This run uses the IHP SG13G2 PDK with a modified .lib file. The gates' delay, capacitance and power values were changed, so the results differ from those of the original IHP SG13G2. The other PDK files (.lef, .gds, wire RC) are unchanged.

===== src/rtl/multicycle_control_if.sv =====
// Controller <-> datapath bundle for the multi-cycle MIPS core.
// master = control FSM, slave = datapath/memory side.
interface multicycle_control_if #(
    parameter int COUNT_W = 16
);
    logic [5:0]         opcode;
    logic               mem_ready;
    logic               pc_write;
    logic               pc_write_cond;
    logic               iord;
    logic               mem_read;
    logic               mem_write;
    logic               ir_write;
    logic               mem_to_reg;
    logic               reg_dst;
    logic               reg_write;
    logic               alu_src_a;
    logic [1:0]         alu_src_b;
    logic [1:0]         aluOP;
    logic [1:0]         pc_source;
    logic [3:0]         state;
    logic               retire;
    logic               illegal_op;
    logic [COUNT_W-1:0] instr_count;

    modport master (
        input  opcode, mem_ready,
        output pc_write, pc_write_cond, iord, mem_read, mem_write,
        output ir_write, mem_to_reg, reg_dst, reg_write, alu_src_a,
        output alu_src_b, aluOP, pc_source, state, retire,
        output illegal_op, instr_count
    );

    modport slave (
        output opcode, mem_ready,
        input  pc_write, pc_write_cond, iord, mem_read, mem_write,
        input  ir_write, mem_to_reg, reg_dst, reg_write, alu_src_a,
        input  alu_src_b, aluOP, pc_source, state, retire,
        input  illegal_op, instr_count
    );
endinterface


===== src/rtl/multicycle_control.sv =====
// Main control FSM of the multi-cycle MIPS datapath, with retire counter.
// Define MCC_ILLEGAL_TRAP_EN to park the core on an unsupported opcode.
module multicycle_control #(
    parameter int COUNT_W = 16
) (
    input logic                 clk,
    input logic                 reset,
    multicycle_control_if.master bus
);
    typedef enum logic [3:0] {
        FETCH    = 4'd0,
        DECODE   = 4'd1,
        MEM_ADDR = 4'd2,
        MEM_RD   = 4'd3,
        MEM_WB   = 4'd4,
        MEM_WR   = 4'd5,
        EXEC     = 4'd6,
        R_WB     = 4'd7,
        BRANCH   = 4'd8,
        JUMP     = 4'd9,
        ADDI_EX  = 4'd10,
        ADDI_WB  = 4'd11
    } state_t;

    localparam logic [5:0] OP_R    = 6'b000000;
    localparam logic [5:0] OP_LW   = 6'b100011;
    localparam logic [5:0] OP_SW   = 6'b101011;
    localparam logic [5:0] OP_BEQ  = 6'b000100;
    localparam logic [5:0] OP_J    = 6'b000010;
    localparam logic [5:0] OP_ADDI = 6'b001000;

    state_t             state, next_state;
    logic [COUNT_W-1:0] count;
    logic               retire_c;
    logic               illegal_c;
    logic               park;
    logic               is_r, is_lw, is_ls, is_beq, is_j, is_addi;

    assign is_r    = (bus.opcode == OP_R);
    assign is_lw   = (bus.opcode == OP_LW);
    assign is_ls   = is_lw || (bus.opcode == OP_SW);
    assign is_beq  = (bus.opcode == OP_BEQ);
    assign is_j    = (bus.opcode == OP_J);
    assign is_addi = (bus.opcode == OP_ADDI);

`ifdef MCC_ILLEGAL_TRAP_EN
    logic trapped;

    always_ff @(posedge clk or posedge reset) begin
        if (reset)
            trapped <= 1'b0;
        else if (illegal_c)
            trapped <= 1'b1;
    end

    assign park = trapped;
`else
    assign park = 1'b0;
`endif

    always_ff @(posedge clk or posedge reset) begin
        if (reset)
            state <= FETCH;
        else
            state <= next_state;
    end

    always_ff @(posedge clk or posedge reset) begin
        if (reset)
            count <= '0;
        else if (retire_c)
            count <= count + 1'b1;
    end

    always_comb begin
        next_state        = state;
        bus.pc_write      = 1'b0;
        bus.pc_write_cond = 1'b0;
        bus.iord          = 1'b0;
        bus.mem_read      = 1'b0;
        bus.mem_write     = 1'b0;
        bus.ir_write      = 1'b0;
        bus.mem_to_reg    = 1'b0;
        bus.reg_dst       = 1'b0;
        bus.reg_write     = 1'b0;
        bus.alu_src_a     = 1'b0;
        bus.alu_src_b     = 2'b00;
        bus.aluOP         = 2'b00;
        bus.pc_source     = 2'b00;
        retire_c          = 1'b0;
        illegal_c         = 1'b0;
        unique case (state)
            FETCH: begin
                bus.alu_src_b = 2'b01;
                // A trapped core stops issuing fetches until reset.
                if (!park) begin
                    bus.mem_read = 1'b1;
                    bus.ir_write = bus.mem_ready;
                    bus.pc_write = bus.mem_ready;
                    if (bus.mem_ready)
                        next_state = DECODE;
                end
            end
            DECODE: begin
                bus.alu_src_b = 2'b11;
                unique case (1'b1)
                    is_r:    next_state = EXEC;
                    is_ls:   next_state = MEM_ADDR;
                    is_beq:  next_state = BRANCH;
                    is_j:    next_state = JUMP;
                    is_addi: next_state = ADDI_EX;
                    default: begin
                        illegal_c  = 1'b1;
                        next_state = FETCH;
                    end
                endcase
            end
            MEM_ADDR: begin
                bus.alu_src_a = 1'b1;
                bus.alu_src_b = 2'b10;
                next_state    = is_lw ? MEM_RD : MEM_WR;
            end
            MEM_RD: begin
                bus.mem_read = 1'b1;
                bus.iord     = 1'b1;
                if (bus.mem_ready)
                    next_state = MEM_WB;
            end
            MEM_WB: begin
                bus.reg_write  = 1'b1;
                bus.mem_to_reg = 1'b1;
                retire_c       = 1'b1;
                next_state     = FETCH;
            end
            MEM_WR: begin
                bus.mem_write = 1'b1;
                bus.iord      = 1'b1;
                retire_c      = bus.mem_ready;
                if (bus.mem_ready)
                    next_state = FETCH;
            end
            EXEC: begin
                bus.alu_src_a = 1'b1;
                bus.aluOP     = 2'b10;
                next_state    = R_WB;
            end
            R_WB: begin
                bus.reg_write = 1'b1;
                bus.reg_dst   = 1'b1;
                retire_c      = 1'b1;
                next_state    = FETCH;
            end
            BRANCH: begin
                bus.alu_src_a     = 1'b1;
                bus.aluOP         = 2'b01;
                bus.pc_write_cond = 1'b1;
                bus.pc_source     = 2'b01;
                retire_c          = 1'b1;
                next_state        = FETCH;
            end
            JUMP: begin
                bus.pc_write  = 1'b1;
                bus.pc_source = 2'b10;
                retire_c      = 1'b1;
                next_state    = FETCH;
            end
            ADDI_EX: begin
                bus.alu_src_a = 1'b1;
                bus.alu_src_b = 2'b10;
                next_state    = ADDI_WB;
            end
            ADDI_WB: begin
                bus.reg_write = 1'b1;
                retire_c      = 1'b1;
                next_state    = FETCH;
            end
            default: next_state = FETCH;
        endcase
    end

    assign bus.state       = state;
    assign bus.retire      = retire_c;
    assign bus.illegal_op  = illegal_c | park;
    assign bus.instr_count = count;
endmodule


===== src/flat_wrapper.sv =====
// flat-port wrapper written by rule: the top's interface ports become plain ports
module multicycle_control_flat 
#(
    parameter int COUNT_W = 16
)
  (clk, reset, bus_opcode, bus_mem_ready, bus_pc_write, bus_pc_write_cond, bus_iord, bus_mem_read, bus_mem_write, bus_ir_write, bus_mem_to_reg, bus_reg_dst, bus_reg_write, bus_alu_src_a, bus_alu_src_b, bus_aluOP, bus_pc_source, bus_state, bus_retire, bus_illegal_op, bus_instr_count);
  multicycle_control_if #(.COUNT_W(COUNT_W)) bus_i ();
  input logic clk;
  input logic reset;
  input wire logic [$bits(bus_i.opcode)-1:0] bus_opcode;
  input wire logic [$bits(bus_i.mem_ready)-1:0] bus_mem_ready;
  output wire logic [$bits(bus_i.pc_write)-1:0] bus_pc_write;
  output wire logic [$bits(bus_i.pc_write_cond)-1:0] bus_pc_write_cond;
  output wire logic [$bits(bus_i.iord)-1:0] bus_iord;
  output wire logic [$bits(bus_i.mem_read)-1:0] bus_mem_read;
  output wire logic [$bits(bus_i.mem_write)-1:0] bus_mem_write;
  output wire logic [$bits(bus_i.ir_write)-1:0] bus_ir_write;
  output wire logic [$bits(bus_i.mem_to_reg)-1:0] bus_mem_to_reg;
  output wire logic [$bits(bus_i.reg_dst)-1:0] bus_reg_dst;
  output wire logic [$bits(bus_i.reg_write)-1:0] bus_reg_write;
  output wire logic [$bits(bus_i.alu_src_a)-1:0] bus_alu_src_a;
  output wire logic [$bits(bus_i.alu_src_b)-1:0] bus_alu_src_b;
  output wire logic [$bits(bus_i.aluOP)-1:0] bus_aluOP;
  output wire logic [$bits(bus_i.pc_source)-1:0] bus_pc_source;
  output wire logic [$bits(bus_i.state)-1:0] bus_state;
  output wire logic [$bits(bus_i.retire)-1:0] bus_retire;
  output wire logic [$bits(bus_i.illegal_op)-1:0] bus_illegal_op;
  output wire logic [$bits(bus_i.instr_count)-1:0] bus_instr_count;
  assign bus_i.opcode = bus_opcode;
  assign bus_i.mem_ready = bus_mem_ready;
  assign bus_pc_write = bus_i.pc_write;
  assign bus_pc_write_cond = bus_i.pc_write_cond;
  assign bus_iord = bus_i.iord;
  assign bus_mem_read = bus_i.mem_read;
  assign bus_mem_write = bus_i.mem_write;
  assign bus_ir_write = bus_i.ir_write;
  assign bus_mem_to_reg = bus_i.mem_to_reg;
  assign bus_reg_dst = bus_i.reg_dst;
  assign bus_reg_write = bus_i.reg_write;
  assign bus_alu_src_a = bus_i.alu_src_a;
  assign bus_alu_src_b = bus_i.alu_src_b;
  assign bus_aluOP = bus_i.aluOP;
  assign bus_pc_source = bus_i.pc_source;
  assign bus_state = bus_i.state;
  assign bus_retire = bus_i.retire;
  assign bus_illegal_op = bus_i.illegal_op;
  assign bus_instr_count = bus_i.instr_count;
  multicycle_control #(.COUNT_W(COUNT_W)) u_core (.clk(clk), .reset(reset), .bus(bus_i));
endmodule

===== config.mk =====
export PLATFORM = ihp-sg13g2
export DESIGN_NAME = multicycle_control_flat
export DESIGN_NICKNAME = d
export VERILOG_FILES = /design/src/rtl/multicycle_control_if.sv /design/src/rtl/multicycle_control.sv /design/src/flat_wrapper.sv
export SDC_FILE = /design/constraint.sdc
export NUM_CORES = 1
export LEC_CHECK = 0
export BUFFER_PORTS_ARGS = -buffer_cell sg13g2_buf_2
export CORE_UTILIZATION = 53
export CTS_BUF_LIST = sg13g2_buf_4
export DETAILED_ROUTE_END_ITERATION = 7
export LIB_FILES = /design/modified/sg13g2_stdcell_typ_1p20V_25C.lib
export PLACE_DENSITY = 0.85
export SKIP_LAST_GASP = 1
export SLEW_MARGIN = 0
export SYNTH_ARGS = -nofsm -noshare
export SYNTH_HDL_FRONTEND = slang
export SYNTH_SLANG_ARGS = --single-unit

===== constraint.sdc =====
create_clock -name clk -period 1.15 [get_ports clk]
set_input_delay 0.115 -clock clk [delete_from_list [all_inputs] [get_ports clk]]
set_output_delay 0.115 -clock clk [all_outputs]
set_load 0.05 [all_outputs]

===== ihp-sg13g2_excerpts/config.mk =====
# Excerpt of ihp-sg13g2/config.mk
# The design's config.mk overrides what is set with ?=.
export DONT_USE_CELLS += \
sg13g2_lgcp_1 \
sg13g2_sighold \
sg13g2_slgcp_1 \
sg13g2_dfrbp_2
export IO_PLACER_V ?= Metal2
export IO_PLACER_H ?= Metal3
export MIN_ROUTING_LAYER    ?= Metal2
export MAX_ROUTING_LAYER    ?= Metal5

===== ihp-sg13g2_excerpts/tech.lef =====
# Excerpt of ihp-sg13g2/lef/sg13g2_tech.lef
LAYER Metal1
  TYPE ROUTING ;
  DIRECTION HORIZONTAL ;
  PITCH 0.42 ;
  WIDTH 0.16 ;
END Metal1
LAYER Metal2
  TYPE ROUTING ;
  DIRECTION VERTICAL ;
  PITCH 0.48 ;
  WIDTH 0.20 ;
END Metal2
LAYER Metal3
  TYPE ROUTING ;
  DIRECTION HORIZONTAL ;
  PITCH 0.42 ;
  WIDTH 0.20 ;
END Metal3
LAYER Metal4
  TYPE ROUTING ;
  DIRECTION VERTICAL ;
  PITCH 0.48 ;
  WIDTH 0.20 ;
END Metal4
LAYER Metal5
  TYPE ROUTING ;
  DIRECTION HORIZONTAL ;
  PITCH 0.42 ;
  WIDTH 0.20 ;
END Metal5
# Excerpt of ihp-sg13g2/lef/sg13g2_stdcell.lef
SITE CoreSite
  CLASS CORE ;
  SIZE 0.48 BY 3.78 ;
END CoreSite

===== ihp-sg13g2_excerpts/setRC.tcl =====
# Excerpt of ihp-sg13g2/setRC.tcl
# kohm/um and pF/um, for estimates until the routed wires are extracted.
set_layer_rc -layer Metal2 -resistance 2.53519E-03 -capacitance 1.69121E-04
set_layer_rc -layer Metal3 -resistance 1.54329E-03 -capacitance 1.82832E-04
set_layer_rc -layer Metal4 -resistance 6.31424E-04 -capacitance 1.66454E-04
set_layer_rc -layer Metal5 -resistance 6.84051E-04 -capacitance 8.57431E-05
set_wire_rc -signal -resistance 2.07259E-03 -capacitance 1.73072E-04
set_wire_rc -clock -resistance 2.48603E-03 -capacitance 1.44812E-04

===== ihp-sg13g2_excerpts/modified/cells.lib =====
/* Modified .lib (not the original IHP SG13G2 values) */
/* An excerpt, not the whole library; the values are the modified ones that the flow read. Cells:
   for some kinds of gate, the type with the most total area after synthesis of the first run. Some
   cells of the worst setup path after layout of the first run are included. Delay tables are given
   for some arcs of that path, cut to the rows and columns near its slews and loads. The other
   tables are samples, cut to their first index points. Other cells, attributes and tables are
   omitted. */
/* /design/modified/sg13g2_stdcell_typ_1p20V_25C.lib (modified) */
library (sg13g2_stdcell_typ_1p20V_25C) {
  delay_model : table_lookup;
  capacitive_load_unit (1,pf);
  leakage_power_unit : "1pW";
  time_unit : "1ns";
  voltage_unit : "1V";
  input_threshold_pct_fall : 50;
  input_threshold_pct_rise : 50;
  nom_voltage : 1.2;
  output_threshold_pct_fall : 50;
  output_threshold_pct_rise : 50;
  slew_lower_threshold_pct_fall : 20;
  slew_lower_threshold_pct_rise : 20;
  slew_upper_threshold_pct_fall : 80;
  slew_upper_threshold_pct_rise : 80;
  power_lut_template (POWER_7x7ds1) {
    variable_1 : input_transition_time;
    variable_2 : total_output_net_capacitance;
  }
  lu_table_template (TIMING_DELAY_7x7ds1) {
    variable_1 : input_net_transition;
    variable_2 : total_output_net_capacitance;
  }
  power_lut_template (passive_POWER_7x1ds1) {
    variable_1 : input_transition_time;
  }
  cell (sg13g2_a21oi_1) {
    area : 9.072;
    cell_leakage_power : 90.4368;
    pin (Y) {
      direction : "output";
      function : "!((A1*A2)+B1)";
      max_capacitance : 0.3;
      timing () {
        related_pin : "A1";
        timing_sense : negative_unate;
        timing_type : combinational;
        cell_rise (TIMING_DELAY_7x7ds1) {
          index_1 ("0.0186, 0.0966, 0.174");
          index_2 ("0.001, 0.0234, 0.039");
          values ( \
            "0.0309607, 0.117944, 0.177366", \
            "0.0479475, 0.139367, 0.199069", \
            "0.0572462, 0.157378, 0.21784" \
          );
        }
      }
    }
    pin (A1) {
      direction : "input";
      capacitance : 0.0036167;
    }
    pin (A2) {
      direction : "input";
      capacitance : 0.00365939;
    }
    pin (B1) {
      direction : "input";
      capacitance : 0.00345395;
    }
  }
  cell (sg13g2_and3_1) {
    area : 12.7008;
    cell_leakage_power : 57.1982;
    pin (X) {
      direction : "output";
      function : "(A*B*C)";
      max_capacitance : 0.3;
      timing () {
        related_pin : "A";
        timing_sense : positive_unate;
        timing_type : combinational;
        cell_rise (TIMING_DELAY_7x7ds1) {
          index_1 ("0.0186, 0.0966");
          index_2 ("0.001, 0.0234, 0.039");
          values ( \
            "0.0872034, 0.160543, 0.203187", \
            "0.118049, 0.191883, 0.234807" \
          );
        }
      }
    }
    pin (A) {
      direction : "input";
      capacitance : 0.00332179;
    }
    pin (B) {
      direction : "input";
      capacitance : 0.00329388;
    }
    pin (C) {
      direction : "input";
      capacitance : 0.00330445;
    }
  }
  cell (sg13g2_buf_1) {
    area : 7.2576;
    cell_leakage_power : 55.1585;
    pin (X) {
      direction : "output";
      function : "A";
      max_capacitance : 0.3;
      timing () {
        related_pin : "A";
        timing_sense : positive_unate;
        timing_type : combinational;
        cell_rise (TIMING_DELAY_7x7ds1) {
          index_1 ("0.0186, 0.0966");
          index_2 ("0.0234, 0.039");
          values ( \
            "0.0968646, 0.133468", \
            "0.125352, 0.162015" \
          );
        }
      }
    }
    pin (A) {
      direction : "input";
      capacitance : 0.00285187;
    }
  }
  cell (sg13g2_buf_2) {
    area : 9.072;
    pin (X) {
      direction : "output";
      function : "A";
      max_capacitance : 0.6;
      timing () {
        related_pin : "A";
        timing_sense : positive_unate;
        timing_type : combinational;
        cell_rise (TIMING_DELAY_7x7ds1) {
          index_1 ("0.0966, 0.174");
          index_2 ("0.001, 0.0468");
          values ( \
            "0.0785471, 0.138367", \
            "0.0988957, 0.15996" \
          );
        }
      }
    }
    pin (A) {
      direction : "input";
      capacitance : 0.00330027;
    }
  }
  cell (sg13g2_buf_4) {
    area : 14.5152;
    pin (X) {
      direction : "output";
      function : "A";
      max_capacitance : 1.2;
      timing () {
        related_pin : "A";
        timing_sense : positive_unate;
        timing_type : combinational;
        cell_rise (TIMING_DELAY_7x7ds1) {
          index_1 ("0.0966, 0.174, 0.3294");
          index_2 ("0.001, 0.0936");
          values ( \
            "0.0945521, 0.159057", \
            "0.119338, 0.185921", \
            "0.156253, 0.227343" \
          );
        }
      }
    }
    pin (A) {
      direction : "input";
      capacitance : 0.00466471;
    }
  }
  cell (sg13g2_dfrbpq_1) {
    area : 48.9888;
    cell_leakage_power : 255.258;
    pin (Q) {
      direction : "output";
      function : "IQ";
      max_capacitance : 0.3;
    }
    pin (CLK) {
      direction : "input";
      capacitance : 0.00384986;
      internal_power () {
        rise_power (passive_POWER_7x1ds1) {
          index_1 ("0.0186, 0.0966");
          values ( \
            "0.0175644, 0.0169502" \
          );
        }
      }
    }
    pin (D) {
      direction : "input";
      capacitance : 0.00197327;
    }
    pin (RESET_B) {
      direction : "input";
      capacitance : 0.00707046;
    }
    ff (IQ,IQN) {
      clear : "RESET_B'";
      clocked_on : "CLK";
      next_state : "D";
    }
  }
  cell (sg13g2_dfrbpq_2) {
    area : 50.8032;
    pin (Q) {
      direction : "output";
      function : "IQ";
      max_capacitance : 0.6;
      timing () {
        related_pin : "CLK";
        timing_sense : non_unate;
        timing_type : rising_edge;
        cell_rise (TIMING_DELAY_7x7ds1) {
          index_1 ("0.0186, 0.0966, 0.174");
          index_2 ("0.001, 0.0468, 0.078");
          values ( \
            "0.142357, 0.203358, 0.240383", \
            "0.174274, 0.235267, 0.272264", \
            "0.196108, 0.257088, 0.29405" \
          );
        }
      }
    }
    pin (CLK) {
      direction : "input";
      capacitance : 0.00386289;
    }
    pin (D) {
      direction : "input";
      capacitance : 0.00197836;
    }
    pin (RESET_B) {
      direction : "input";
      capacitance : 0.0071317;
    }
    ff (IQ,IQN) {
      clear : "RESET_B'";
      clocked_on : "CLK";
      next_state : "D";
    }
  }
  cell (sg13g2_inv_1) {
    area : 5.4432;
    cell_leakage_power : 27.7214;
    pin (Y) {
      direction : "output";
      function : "!(A)";
      max_capacitance : 0.3;
      timing () {
        related_pin : "A";
        timing_sense : negative_unate;
        timing_type : combinational;
        cell_rise (TIMING_DELAY_7x7ds1) {
          index_1 ("0.0186, 0.0966, 0.174");
          index_2 ("0.001, 0.0234");
          values ( \
            "0.0178913, 0.0738603", \
            "0.0346551, 0.11082", \
            "0.0430296, 0.140096" \
          );
        }
      }
    }
    pin (A) {
      direction : "input";
      capacitance : 0.00367034;
    }
  }
  cell (sg13g2_mux2_1) {
    area : 18.144;
    cell_leakage_power : 128.096;
    pin (X) {
      direction : "output";
      function : "(!S*A0)+(S*A1)";
      max_capacitance : 0.3;
      timing () {
        related_pin : "A0";
        timing_sense : positive_unate;
        timing_type : combinational;
        cell_rise (TIMING_DELAY_7x7ds1) {
          index_1 ("0.0186, 0.0966");
          index_2 ("0.001, 0.0234");
          values ( \
            "0.0909821, 0.172309", \
            "0.13188, 0.213591" \
          );
        }
      }
    }
    pin (A0) {
      direction : "input";
      capacitance : 0.00319763;
    }
    pin (A1) {
      direction : "input";
      capacitance : 0.0033173;
    }
    pin (S) {
      direction : "input";
      capacitance : 0.00580786;
    }
  }
  cell (sg13g2_nand2_1) {
    area : 7.2576;
    cell_leakage_power : 62.5591;
    pin (Y) {
      direction : "output";
      function : "!(A*B)";
      max_capacitance : 0.3;
      timing () {
        related_pin : "A";
        timing_sense : negative_unate;
        timing_type : combinational;
        cell_fall (TIMING_DELAY_7x7ds1) {
          index_1 ("0.0186, 0.0966");
          index_2 ("0.001, 0.0234");
          values ( \
            "0.0217075, 0.0893822", \
            "0.0381105, 0.119231" \
          );
        }
      }
    }
    pin (A) {
      direction : "input";
      capacitance : 0.0040403;
    }
    pin (B) {
      direction : "input";
      capacitance : 0.00416937;
    }
  }
  cell (sg13g2_nor2_1) {
    area : 7.2576;
    cell_leakage_power : 36.4863;
    pin (Y) {
      direction : "output";
      function : "!(A+B)";
      max_capacitance : 0.3;
      timing () {
        related_pin : "A";
        timing_sense : negative_unate;
        timing_type : combinational;
        cell_rise (TIMING_DELAY_7x7ds1) {
          index_1 ("0.0186, 0.0966, 0.174");
          index_2 ("0.001, 0.0234");
          values ( \
            "0.0369142, 0.152167", \
            "0.0577373, 0.179555", \
            "0.0690518, 0.203452" \
          );
        }
      }
    }
    pin (A) {
      direction : "input";
      capacitance : 0.00319271;
    }
    pin (B) {
      direction : "input";
      capacitance : 0.00306501;
    }
  }
  cell (sg13g2_o21ai_1) {
    area : 9.072;
    cell_leakage_power : 79.7832;
    pin (Y) {
      direction : "output";
      function : "!((A1+A2)*B1)";
      max_capacitance : 0.3;
      timing () {
        related_pin : "A2";
        timing_sense : negative_unate;
        timing_type : combinational;
        cell_rise (TIMING_DELAY_7x7ds1) {
          index_1 ("0.0186, 0.0966");
          index_2 ("0.001, 0.0234, 0.039");
          values ( \
            "0.068426, 0.253146, 0.378771", \
            "0.10284, 0.294831, 0.420868" \
          );
        }
      }
      internal_power () {
        related_pin : "B1";
        rise_power (POWER_7x7ds1) {
          index_1 ("0.0186, 0.0966, 0.174");
          index_2 ("0.001, 0.0234");
          values ( \
            "0.00176066, 0.00229458", \
            "0.00160122, 0.0020492", \
            "0.00175537, 0.00189881" \
          );
        }
      }
    }
    pin (A1) {
      direction : "input";
      capacitance : 0.00519219;
    }
    pin (A2) {
      direction : "input";
      capacitance : 0.00514452;
    }
    pin (B1) {
      direction : "input";
      capacitance : 0.00494283;
    }
  }
  cell (sg13g2_or2_1) {
    area : 9.072;
    cell_leakage_power : 49.4048;
    pin (X) {
      direction : "output";
      function : "(A+B)";
      max_capacitance : 0.3;
      timing () {
        related_pin : "A";
        timing_sense : positive_unate;
        timing_type : combinational;
        cell_rise (TIMING_DELAY_7x7ds1) {
          index_1 ("0.0186, 0.0966, 0.174");
          index_2 ("0.001, 0.0234");
          values ( \
            "0.0366384, 0.0795216", \
            "0.0607948, 0.104018", \
            "0.0763731, 0.120162" \
          );
        }
      }
    }
    pin (A) {
      direction : "input";
      capacitance : 0.00340687;
    }
    pin (B) {
      direction : "input";
      capacitance : 0.00317003;
    }
  }
  cell (sg13g2_xnor2_1) {
    area : 14.5152;
    cell_leakage_power : 146.075;
    pin (Y) {
      direction : "output";
      function : "!(A^B)";
      max_capacitance : 0.3;
      timing () {
        related_pin : "A";
        timing_sense : non_unate;
        timing_type : combinational;
        cell_rise (TIMING_DELAY_7x7ds1) {
          index_1 ("0.0186, 0.0966");
          index_2 ("0.001, 0.0234, 0.039");
          values ( \
            "0.0473246, 0.162181, 0.240422", \
            "0.0712859, 0.190167, 0.268725" \
          );
        }
      }
      internal_power () {
        related_pin : "B";
        rise_power (POWER_7x7ds1) {
          index_1 ("0.0186, 0.0966, 0.174");
          index_2 ("0.001, 0.0234");
          values ( \
            "0.00795466, 0.0079216", \
            "0.00761747, 0.00777512", \
            "0.00762305, 0.00778906" \
          );
        }
      }
    }
    pin (A) {
      direction : "input";
      capacitance : 0.00832025;
    }
    pin (B) {
      direction : "input";
      capacitance : 0.0075307;
    }
  }
}

Results with the modified .lib:
# Word-level counts from Yosys, hierarchy flattened
# Index checks and enable logic that the tools add are counted.
[classes]
addsub = 1
n_eq_ne = 19
mux = 22
n_reduce_logical = 11
[ops]
columns = ["cell", "n"]
rows = [
  ["case mux 4 bit (7 select lines)", 1],
  ["case mux 4 bit (5 select lines)", 1],
  ["adder 16 x 1 -> 16 bit, second input constant", 1],
  ["equality test 4 x 3 -> 1 bit, second input constant", 4],
  ["equality test 4 bit, second input constant", 4],
  ["equality test 6 bit, second input constant", 2],
  ["two-way mux 4 bit", 3],
  ["two-way mux 1 bit", 11],
  ["OR reduction 5 bit", 2],
  ["equality test 4 x 2 -> 1 bit, second input constant", 2],
  ["case mux 2 bit (2 select lines)", 2],
  ["equality test 6 x 2 -> 1 bit, second input constant", 1],
  ["equality test 6 x 3 -> 1 bit, second input constant", 1],
  ["equality test 6 x 4 -> 1 bit, second input constant", 1],
  ["logical NOT 6 bit", 1],
  ["!= test 2 bit, second input constant", 3],
  ["case mux 2 bit (3 select lines)", 1],
  ["OR reduction 2 bit", 3],
  ["equality test 4 x 1 -> 1 bit, second input constant", 1],
  ["logical NOT 4 bit", 1],
  ["case mux 1 bit (2 select lines)", 2],
  ["OR reduction 4 bit", 1],
  ["two-way mux 3 bit", 1],
  ["AND reduction 3 bit", 1],
  ["other kinds (2)", 2],
]
[word_totals]
reg_bits = 20
inputBits = 9
out_inout_bits = 38
elab_cells = 55

# Depth between registers and ports, before layout
# Gate-level depths: netlist of the first run.
[logic_depth]
word_depth = 5
depth_mapped = 6
ltp_nobuf = 5

# Least setup slack after synthesis of the first run
# Ideal clock, no wire load.
[synth_path]
path_kind = "register -> output"
startpoint = "register u_core.state[3] (netlist: u_core.bus.state[3])"
endpoint = "output port bus_aluOP[0]"
t_arrival_ns = 1.552
required_ns = 1.035
setup_slack_ns = -0.517
stages_incl_launch_ff = 5
path_buffers = 2
path_cell_list = "dfrbpq_1 -> buf_1 -> inv_1 -> nor4_1 -> buf_1"
[synth_between]
elab_chain_cells = 2
elab_cells_between_ends = 3
classes_between = "2 x eq/ne; 1 x mux"
[synth_lines]
columns = ["element", "line_no", "source"]
rows = [
  ["start: declaration", "multicycle_control.sv:32", "state_t state, next_state;"],
  ["start signal: assignment", "multicycle_control.sv:65", "state <= next_state;"],
  ["equality test 4 bit / equality test 4 x 3 -> 1 bit (equally long branches)", "multicycle_control.sv:92", "unique case (state)"],
  ["case mux 2 bit (2 select lines) *", "multicycle_control.sv:92", ""],
  ["end: declaration", "flat_wrapper.sv:23", "output wire logic [$bits(bus_i.aluOP)-1:0] bus_aluOP;"],
]
# Mark *: on every way between the ends. The rest lies on a longest branch, timed or not.

# Final worst setup path of the first run
[layout_path]
startpoint = "register u_core.state[3] (netlist: u_core.bus.state[3])"
endpoint = "output port bus_reg_write"
[layout_between]
elab_chain_cells = 3
elab_cells_between_ends = 5
classes_between = "3 x eq/ne; 1 x mux; 1 x reduce/logical"
[layout_lines]
columns = ["element", "line_no", "source"]
rows = [
  ["equality test 4 x 3 -> 1 bit / equality test 4 bit (equally long branches)", "multicycle_control.sv:92", ""],
  ["OR reduction 3 bit (no source line) *", "n/a", ""],
  ["two-way mux 1 bit *", "multicycle_control.sv:92", ""],
  ["end: declaration", "flat_wrapper.sv:20", "output wire logic [$bits(bus_i.reg_write)-1:0] bus_reg_write;"],
]
# Marked as above.

# The excerpt's cells in the synthesized netlist of the first run
[synth_cell_usage]
columns = ["lib_cell", "n", "total_area_um2"]
rows = [
  ["dfrbpq_1", 20, 979.8],
  ["xnor2_1", 12, 174.2],
  ["o21ai_1", 13, 117.9],
  ["nor2_1", 16, 116.1],
  ["nand2_1", 12, 87.1],
  ["buf_1", 8, 58.1],
  ["a21oi_1", 6, 54.4],
  ["and3_1", 3, 38.1],
  ["or2_1", 3, 27.2],
  ["mux2_1", 1, 18.1],
  ["inv_1", 3, 16.3],
  ["other types (16)", 52, 580.6],
  ["all cells", 149, 2268.0],
]

# Slew, load and delay along the final worst setup path of the first run
# Extracted parasitics: loads include the wires, and delays are computed at the effective capacitance, not at the whole load.
[layout_path_start]
path_kind = "register -> output"
launch_clock_arrival_ns = 0.1581
[layout_path_arcs]
columns = ["lib_cell", "pins", "edge_in_out", "input_wire_delay_ns", "input_transition_ns", "fanout", "load_cap_pF", "arc_delay_ns", "out_arrival_ns"]
rows = [
  ["dfrbpq_2", "CLK to Q", "rise to rise", 0.0000, 0.0377, 5, 0.0247, 0.1815, 0.3396],
  ["buf_1", "A to X", "rise to rise", 0.0003, 0.0525, 6, 0.0340, 0.1338, 0.4738],
  ["buf_2", "A to X", "rise to rise", 0.0005, 0.1210, 6, 0.0356, 0.1302, 0.6044],
  ["nand2_1", "A to Y", "rise to fall", 0.0005, 0.0699, 2, 0.0116, 0.0687, 0.6737],
  ["o21ai_1", "A2 to Y", "fall to rise", 0.0000, 0.0626, 1, 0.0060, 0.1296, 0.8034],
  ["buf_4", "A to X", "rise to rise", 0.0001, 0.1137, 1, 0.0528, 0.1359, 0.9393],
]
[layout_capture]
t_arrival_ns = 0.9400
required_ns = 1.0350
setup_slack_ns = 0.0950

Results with the modified .lib:
==> results of run 1 <==
routing by layer:
layer / track usage (%) / share of wire, %
Metal2: 18.91 / 55
Metal3: 9.457 / 42
Metal4: 0 / 3.3
Metal5: 0 / 0
per-stage QoR:
step                      hold slack, ns  setup slack, ns  power, W  cells  instance area [um2]
final                             0.2211          0.09498  0.002546    208                 2865
after floorplan                   0.2574         0.003345  0.001993    149                 2351
after CTS                         0.2110          0.02239  0.002552    208                 2825
after global placement            0.2399           0.1815  0.002112    201                 2742
after global routing              0.2408          0.01749  0.002615    208                 2865
after detailed placement          0.2555           0.1324  0.002120    201                 2742
timing repair:
item	4_1_cts	5_1_grt
gates resized for setup	0	11
setup endpoints to repair	0	9
hold endpoints to repair	0	0
synthesized netlist by cell type:
cell      count  share of area (%)
nor4_1        3                1.4
nor4_2        1               0.96
nor2b_1       6                2.4
xnor2_1      12                7.7
nand2b_2      1               0.64
nor2_1       16                5.1
nor3_1        7                2.8
nand2_1      12                3.8
buf_8         1                1.0
and2_1        2               0.80
or3_1         2                1.1
and3_1        3                1.7
inv_1         3               0.72
or2_1         3                1.2
nand3b_1      1               0.56
xor2_1        6                3.8
a21oi_1       6                2.4
a22oi_1       1               0.48
nor3_2        1               0.72
a21o_1        1               0.56
o21ai_1      13                5.2
nand4_1       8                3.8
mux2_1        1               0.80
nand2b_1      4                1.6
buf_1         8                2.6
dfrbpq_1     20                 43
nand3_1       7                2.8
flip-flops by register name, summed over array words and instances (netlist names):
register,count
u_core.bus.instr_count,16
u_core.bus.state,4
where the power goes:
part	switching, W	internal, W
logic	0.000275	0.000164
clock network	0.000180	0.000259
registers	0.0000558	0.00161
worst paths after layout:
path | start | to | slack, ns | cells after the start
min in group asynchronous | reset | u_core.bus.instr_count[8] | 0.24 | 2
setup reg to reg | u_core.bus.state[1] | u_core.bus.instr_count[11] | 0.12 | 6
hold reg to reg | u_core.bus.instr_count[6] | u_core.bus.instr_count[6] | 0.26 | 1
setup / recovery | u_core.bus.state[3] | bus_reg_write | 0.09 | 5
hold / removal | bus_opcode[0] | u_core.bus.state[3] | 0.22 | 5
max in group asynchronous | reset | u_core.bus.instr_count[14] | 0.61 | 3
cell families after synthesis:
kind of cell,Yosys count
multiplexers,1
AND/OR/NAND/NOR,77
flip-flops,20
XOR/XNOR,18
AO/OA/AOI/OAI,21
buffers and inverters,12
worst min-delay path, delay by kind of cell:
| family | cells | cell delay, ns |
|---|---|---|
| and+or+nand+nor | 3 | 0.13 |
| buffers and inverters | 1 | 0.05 |
| AOI/OAI and AO/OA | 1 | 0.05 |
final cells by class:
class	count	area, um2	share of cell area (%)
inverters	3	18.14	0.6333
repair buffers	61	555.2	19.38
clock buffers	5	72.58	2.533
clock inverters	2	10.89	0.3800
flip-flops and latches	20	987.0	34.45
multi-input cells	117	1221	42.62
==> impl_metrics.ini, run 1 <==
[finish]
final_common_cell = buf_2
fin_util_pct = 73.10
n_antenna_cell = 0
syn2layout_area_growth_pct = 26.32
drive_gt1_share_pct = 32.69
layout.nets = 217
final_cell_mix = 46 x buf_2, 16 x dfrbpq_1, 14 x nor2_1, 13 x o21ai_1
num-fill-cells = 196

[route]
routed-wl-metal4_um = 156
routed_wl_mm = 4.681
vias_per_cell = 5.769
first_pass_iters = 4
vias = 1200
ant_nets = 0
drt_iter0_drc = 141
drc_errors = 0
dr_wl_metal3_mm = 1.949
wl_metal2_mm = 2.576
routedWlPerCell_um = 22.50

[clocking]
htreeDepth = 2
clk_latency_ns = 0.16
cts_hold_buffers = 0
path_clk_slew_ns = 0.04
clock_path_buffers = 2
cts_root_buffer = buf_4
cts_tree = built
cts-buffers-inserted = 5
cts_sinks = 20
cts_setup_buffers = 0

[synthesis]
synth_comb_area_leader = simple AND/OR/NAND/NOR gates
synth_area_per_cell_um2 = 15.22
synthesis.area_mm2 = 0.002268
synthMuxAreaShare_pct = 0.8000
synthSimpleGateAreaFrac_pct = 31.52
synthXorXnorAreaFrac_pct = 11.52
syn-num-nets = 158
ys_types = 27
yosysWarnings = 1
synth_compound_area_share_pct = 8.638
synthCells = 149
synth-seq-cells = 20
ys_seq_area_share_pct = 43.20

[setup_path]
cp_max_fo = 6
worst-path-buf-inv = 3
crit_required_ns = 1.03
max_stage_delay_ns = 0.18
arrival_ns = 0.94
crit_family = buffers and inverters
crit_path_top_delay_cell = dfrbpq_2
cp_cell_sequence = buf_1 -> buf_2 -> nand2_1 -> o21ai_1 -> buf_4
critPathKind = flop to primary output
critPathLaunchType = flop
endpoint_kind = primary output

[global_routing]
grt_pass1_vias = 1179
overflow = 0
grt_max_degree = 9
antenna_found_initial = 0
track_usage_pct = 6.792
grt_pass1_wl_mm = 7.372

[sta]
fanout_violations = 0
slew_headroom_pct = 89.71
max_freq_ghz = 0.9478
slew_viol_final = 0
finalHoldViolCount = 0
period_needed_ns = 1.055
tns_ns = 0
tightest_slew_ns = 0.2580
setup_violations = 0
finClkSkew_ns = 0.003979
finalCritPeriodShare_pct = 91.74
rsz0062_at_grt = no

[outcome]
status = completed

[power]
cellPowerDensity_mw_per_mm2 = 888.6
leakage_nw = 46.89
ir_drop_v = 0.009410

[floorplanning]
start_util_pct = 57.87
core_area_mm2 = 0.003919
die_x_um = 100.4
io-pin-count = 47
nWellTaps = 0
rows = 16
die_h_um = 100.4
dieArea_mm2 = 0.01008

[placement]
port_buffers = 46
place_congestion = 0.5343
dp_hpwl_mm = 3.863

[hold_path]
hold_path_class = input pin to flop

[flow_run]
cap_violations = 0
No activity file was read; power rests on OpenSTA's default activity.
==> run 2, diff against run 1 <==
--- a/config.mk
+++ b/config.mk
@@ -6,11 +6,11 @@
 export NUM_CORES = 1
 export LEC_CHECK = 0
 export BUFFER_PORTS_ARGS = -buffer_cell sg13g2_buf_2
-export CORE_UTILIZATION = 53
+export CORE_UTILIZATION = 48
 export CTS_BUF_LIST = sg13g2_buf_4
 export DETAILED_ROUTE_END_ITERATION = 7
 export LIB_FILES = /design/modified/sg13g2_stdcell_typ_1p20V_25C.lib
-export PLACE_DENSITY = 0.85
+export PLACE_DENSITY = 0.81
 export SKIP_LAST_GASP = 1
 export SLEW_MARGIN = 0
 export SYNTH_ARGS = -nofsm -noshare
==> constraint.sdc (replaced) <==
create_clock -name clk -period 0.9 [get_ports clk]
set_input_delay 0.09 -clock clk [delete_from_list [all_inputs] [get_ports clk]]
set_output_delay 0.09 -clock clk [all_outputs]
set_load 0.05 [all_outputs]
Results with the modified .lib:
==> run 2 against run 1 <==
Compared with the run above:
- the run now ends with negative setup slack unresolved
- sequential share of layout area is 7.6 points lower
- non-clock buffer count increased by 49
- sequential power up 26%
- critical path depth grew 1
- worst setup slack worse by 0.26 ns
- critical endpoint is now u_core.bus.instr_count[14]
==> impl_metrics.ini, run 2 (synthesis gave the netlist of run 1 again) <==
[clocking]
clk_latency_ns = 0.17
cts_root_buffer = buf_4
htreeDepth = 2
cts_hold_buffers = 0
clock_path_buffers = 2
cts_sinks = 20
cts-buffers-inserted = 5
cts_tree = built
path_clk_slew_ns = 0.04

[floorplanning]
die_x_um = 103.7
dieArea_mm2 = 0.01076
core_area_mm2 = 0.004380
io-pin-count = 47
start_util_pct = 51.78
rows = 17
die_h_um = 103.7
nWellTaps = 0

[finish]
drive_gt1_share_pct = 45.53
final_common_cell = buf_2
largest_reg_flops = 16
final_cell_mix = 46 x buf_2, 37 x buf_1, 16 x buf_8, 14 x buf_4, 13 x o21ai_1
n_antenna_cell = 0
final_area_mm2 = 0.003703
syn2layout_area_growth_pct = 63.28
seqCellArea_um2 = 996.1
num-fill-cells = 155
layout.nets = 266
multiInputGateArea_mm2 = 0.001312

[route]
wl_metal2_mm = 4.024
vias = 1633
drt_iter0_drc = 142
routed_wl_mm = 7.403
routed-wl-metal4_um = 697
routedWlPerCell_um = 28.81
ant_nets = 0
dr_wl_metal3_mm = 2.658
first_pass_iters = 4
drc_errors = 0
top_layer = Metal5
vias_per_cell = 6.354

[placement]
port_buffers = 46
dp_hpwl_mm = 4.499
place_congestion = 0.5349
post-place-ws_ns = -0.05233
placed_cell_area_mm2 = 0.003037

[sta]
fanout_violations = 0
max_freq_ghz = 0.9421
finalHoldViolCount = 0
fin_ws_ns = -0.1615
slew_viol_final = 0
tightest_slew_ns = 0.2084
rsz0062_at_grt = yes
period_needed_ns = 1.062
slew_headroom_pct = 91.69
finClkSkew_ns = 0.004831
finalCritPeriodShare_pct = 117.9
setup_violations = 34

[outcome]
violations = negative setup slack
status = finished with violations

[setup_path]
r2r-start = u_core.bus.instr_count[9]
critPathKind = flop to flop
r2r-end = u_core.bus.instr_count[14]
crit_required_ns = 0.96
endpoint_kind = flop
reg2reg_slack_ns = -0.16
arrival_ns = 1.13
cp_max_fo = 3
r2r_cells = 6
critPathLaunchType = flop

[flow_run]
cap_violations = 0

[power]
cellPowerDensity_mw_per_mm2 = 976.8
leakage_nw = 45.24
ir_drop_v = 0.01980

[global_routing]
antenna_found_initial = 0
overflow = 0
grt_pass1_vias = 1468
grt_max_degree = 9
grt_pass1_wl_mm = 9.756
track_usage_pct = 8.294

[hold_path]
min_path_cells = 5
hp-start = bus_opcode[0]
hold_end = u_core.bus.state[3]
hold_path_class = input pin to flop
run 2: changes by cell type in the layout (fill, tap and decap cells not counted), sizes merged:
cell	previous run	this run
buf	66	115
run 2: worst max-delay path by stage:
| stage | end | cells after the start | slack (ns) | start |
|---|---|---|---|---|
| 2_1_floorplan | bus_aluOP[0] | 4 | -0.19 | u_core.bus.state[2] |
| 4_1_cts | bus_reg_write | 5 | -0.05 | u_core.bus.state[2] |
| 6_report | u_core.bus.instr_count[14] | 6 | -0.16 | u_core.bus.instr_count[9] |
| 3_5_place_dp | u_core.bus.instr_count[15] | 5 | -0.05 | u_core.bus.instr_count[9] |
| 5_1_grt | u_core.bus.instr_count[14] | 7 | -0.24 | u_core.bus.state[0] |
| 3_3_place_gp | u_core.bus.instr_count[15] | 5 | 0.009 | u_core.bus.instr_count[9] |
run 2: final cells by class:
type	count	share of cell area, %
clock buffer	5	1.960
clock inverter	2	0.2940
inverter	3	0.7349
multi-input combinational	117	35.42
sequential	20	26.90
timing repair buffer	110	34.69
run 2: repair_timing:
action                     4_1_cts  5_1_grt
gates resized for setup         40       40
setup endpoints to repair       22       34
setup buffers                   11        9
pin swaps                       14       17
run 2: worst max-delay path, cell delays in order (launching register included):
cell,delay (ns)
dfrbpq_2,0.17
and3_1,0.15
nand4_1,0.12
nor4_2,0.23
buf_1,0.10
nand3_1,0.09
xnor2_1,0.10
run 2: per-layer routing:
metal / vias to the layer above / track usage [%]
Metal4: 2 / 0.5464
Metal1: 744 / -
Metal5: - / 0
Metal2: 769 / 23.32
Metal3: 118 / 11.05
run 2: stage by stage:
stage	std cells	hold WS (ns)	TNS, ns	util, %	power [W]
after global placement	233	0.2396	0	69.35	0.002790
after detailed placement	233	0.2595	-0.1316	69.35	0.002808
final	257	0.2215	-2.320	84.55	0.003617
after global routing	257	0.2212	-4.222	84.55	0.003702
after floorplan	149	0.2326	-2.195	-	0.002576
after CTS	250	0.2064	-0.3860	78.00	0.003474
run 2: power by group:
part / total [W] / switching, W / internal, W
registers: 0.00210 / 0.0000407 / 0.00206
clock network: 0.000582 / 0.000250 / 0.000331
logic: 0.000934 / 0.000489 / 0.000445
total: 0.00362 / 0.000780 / 0.00284
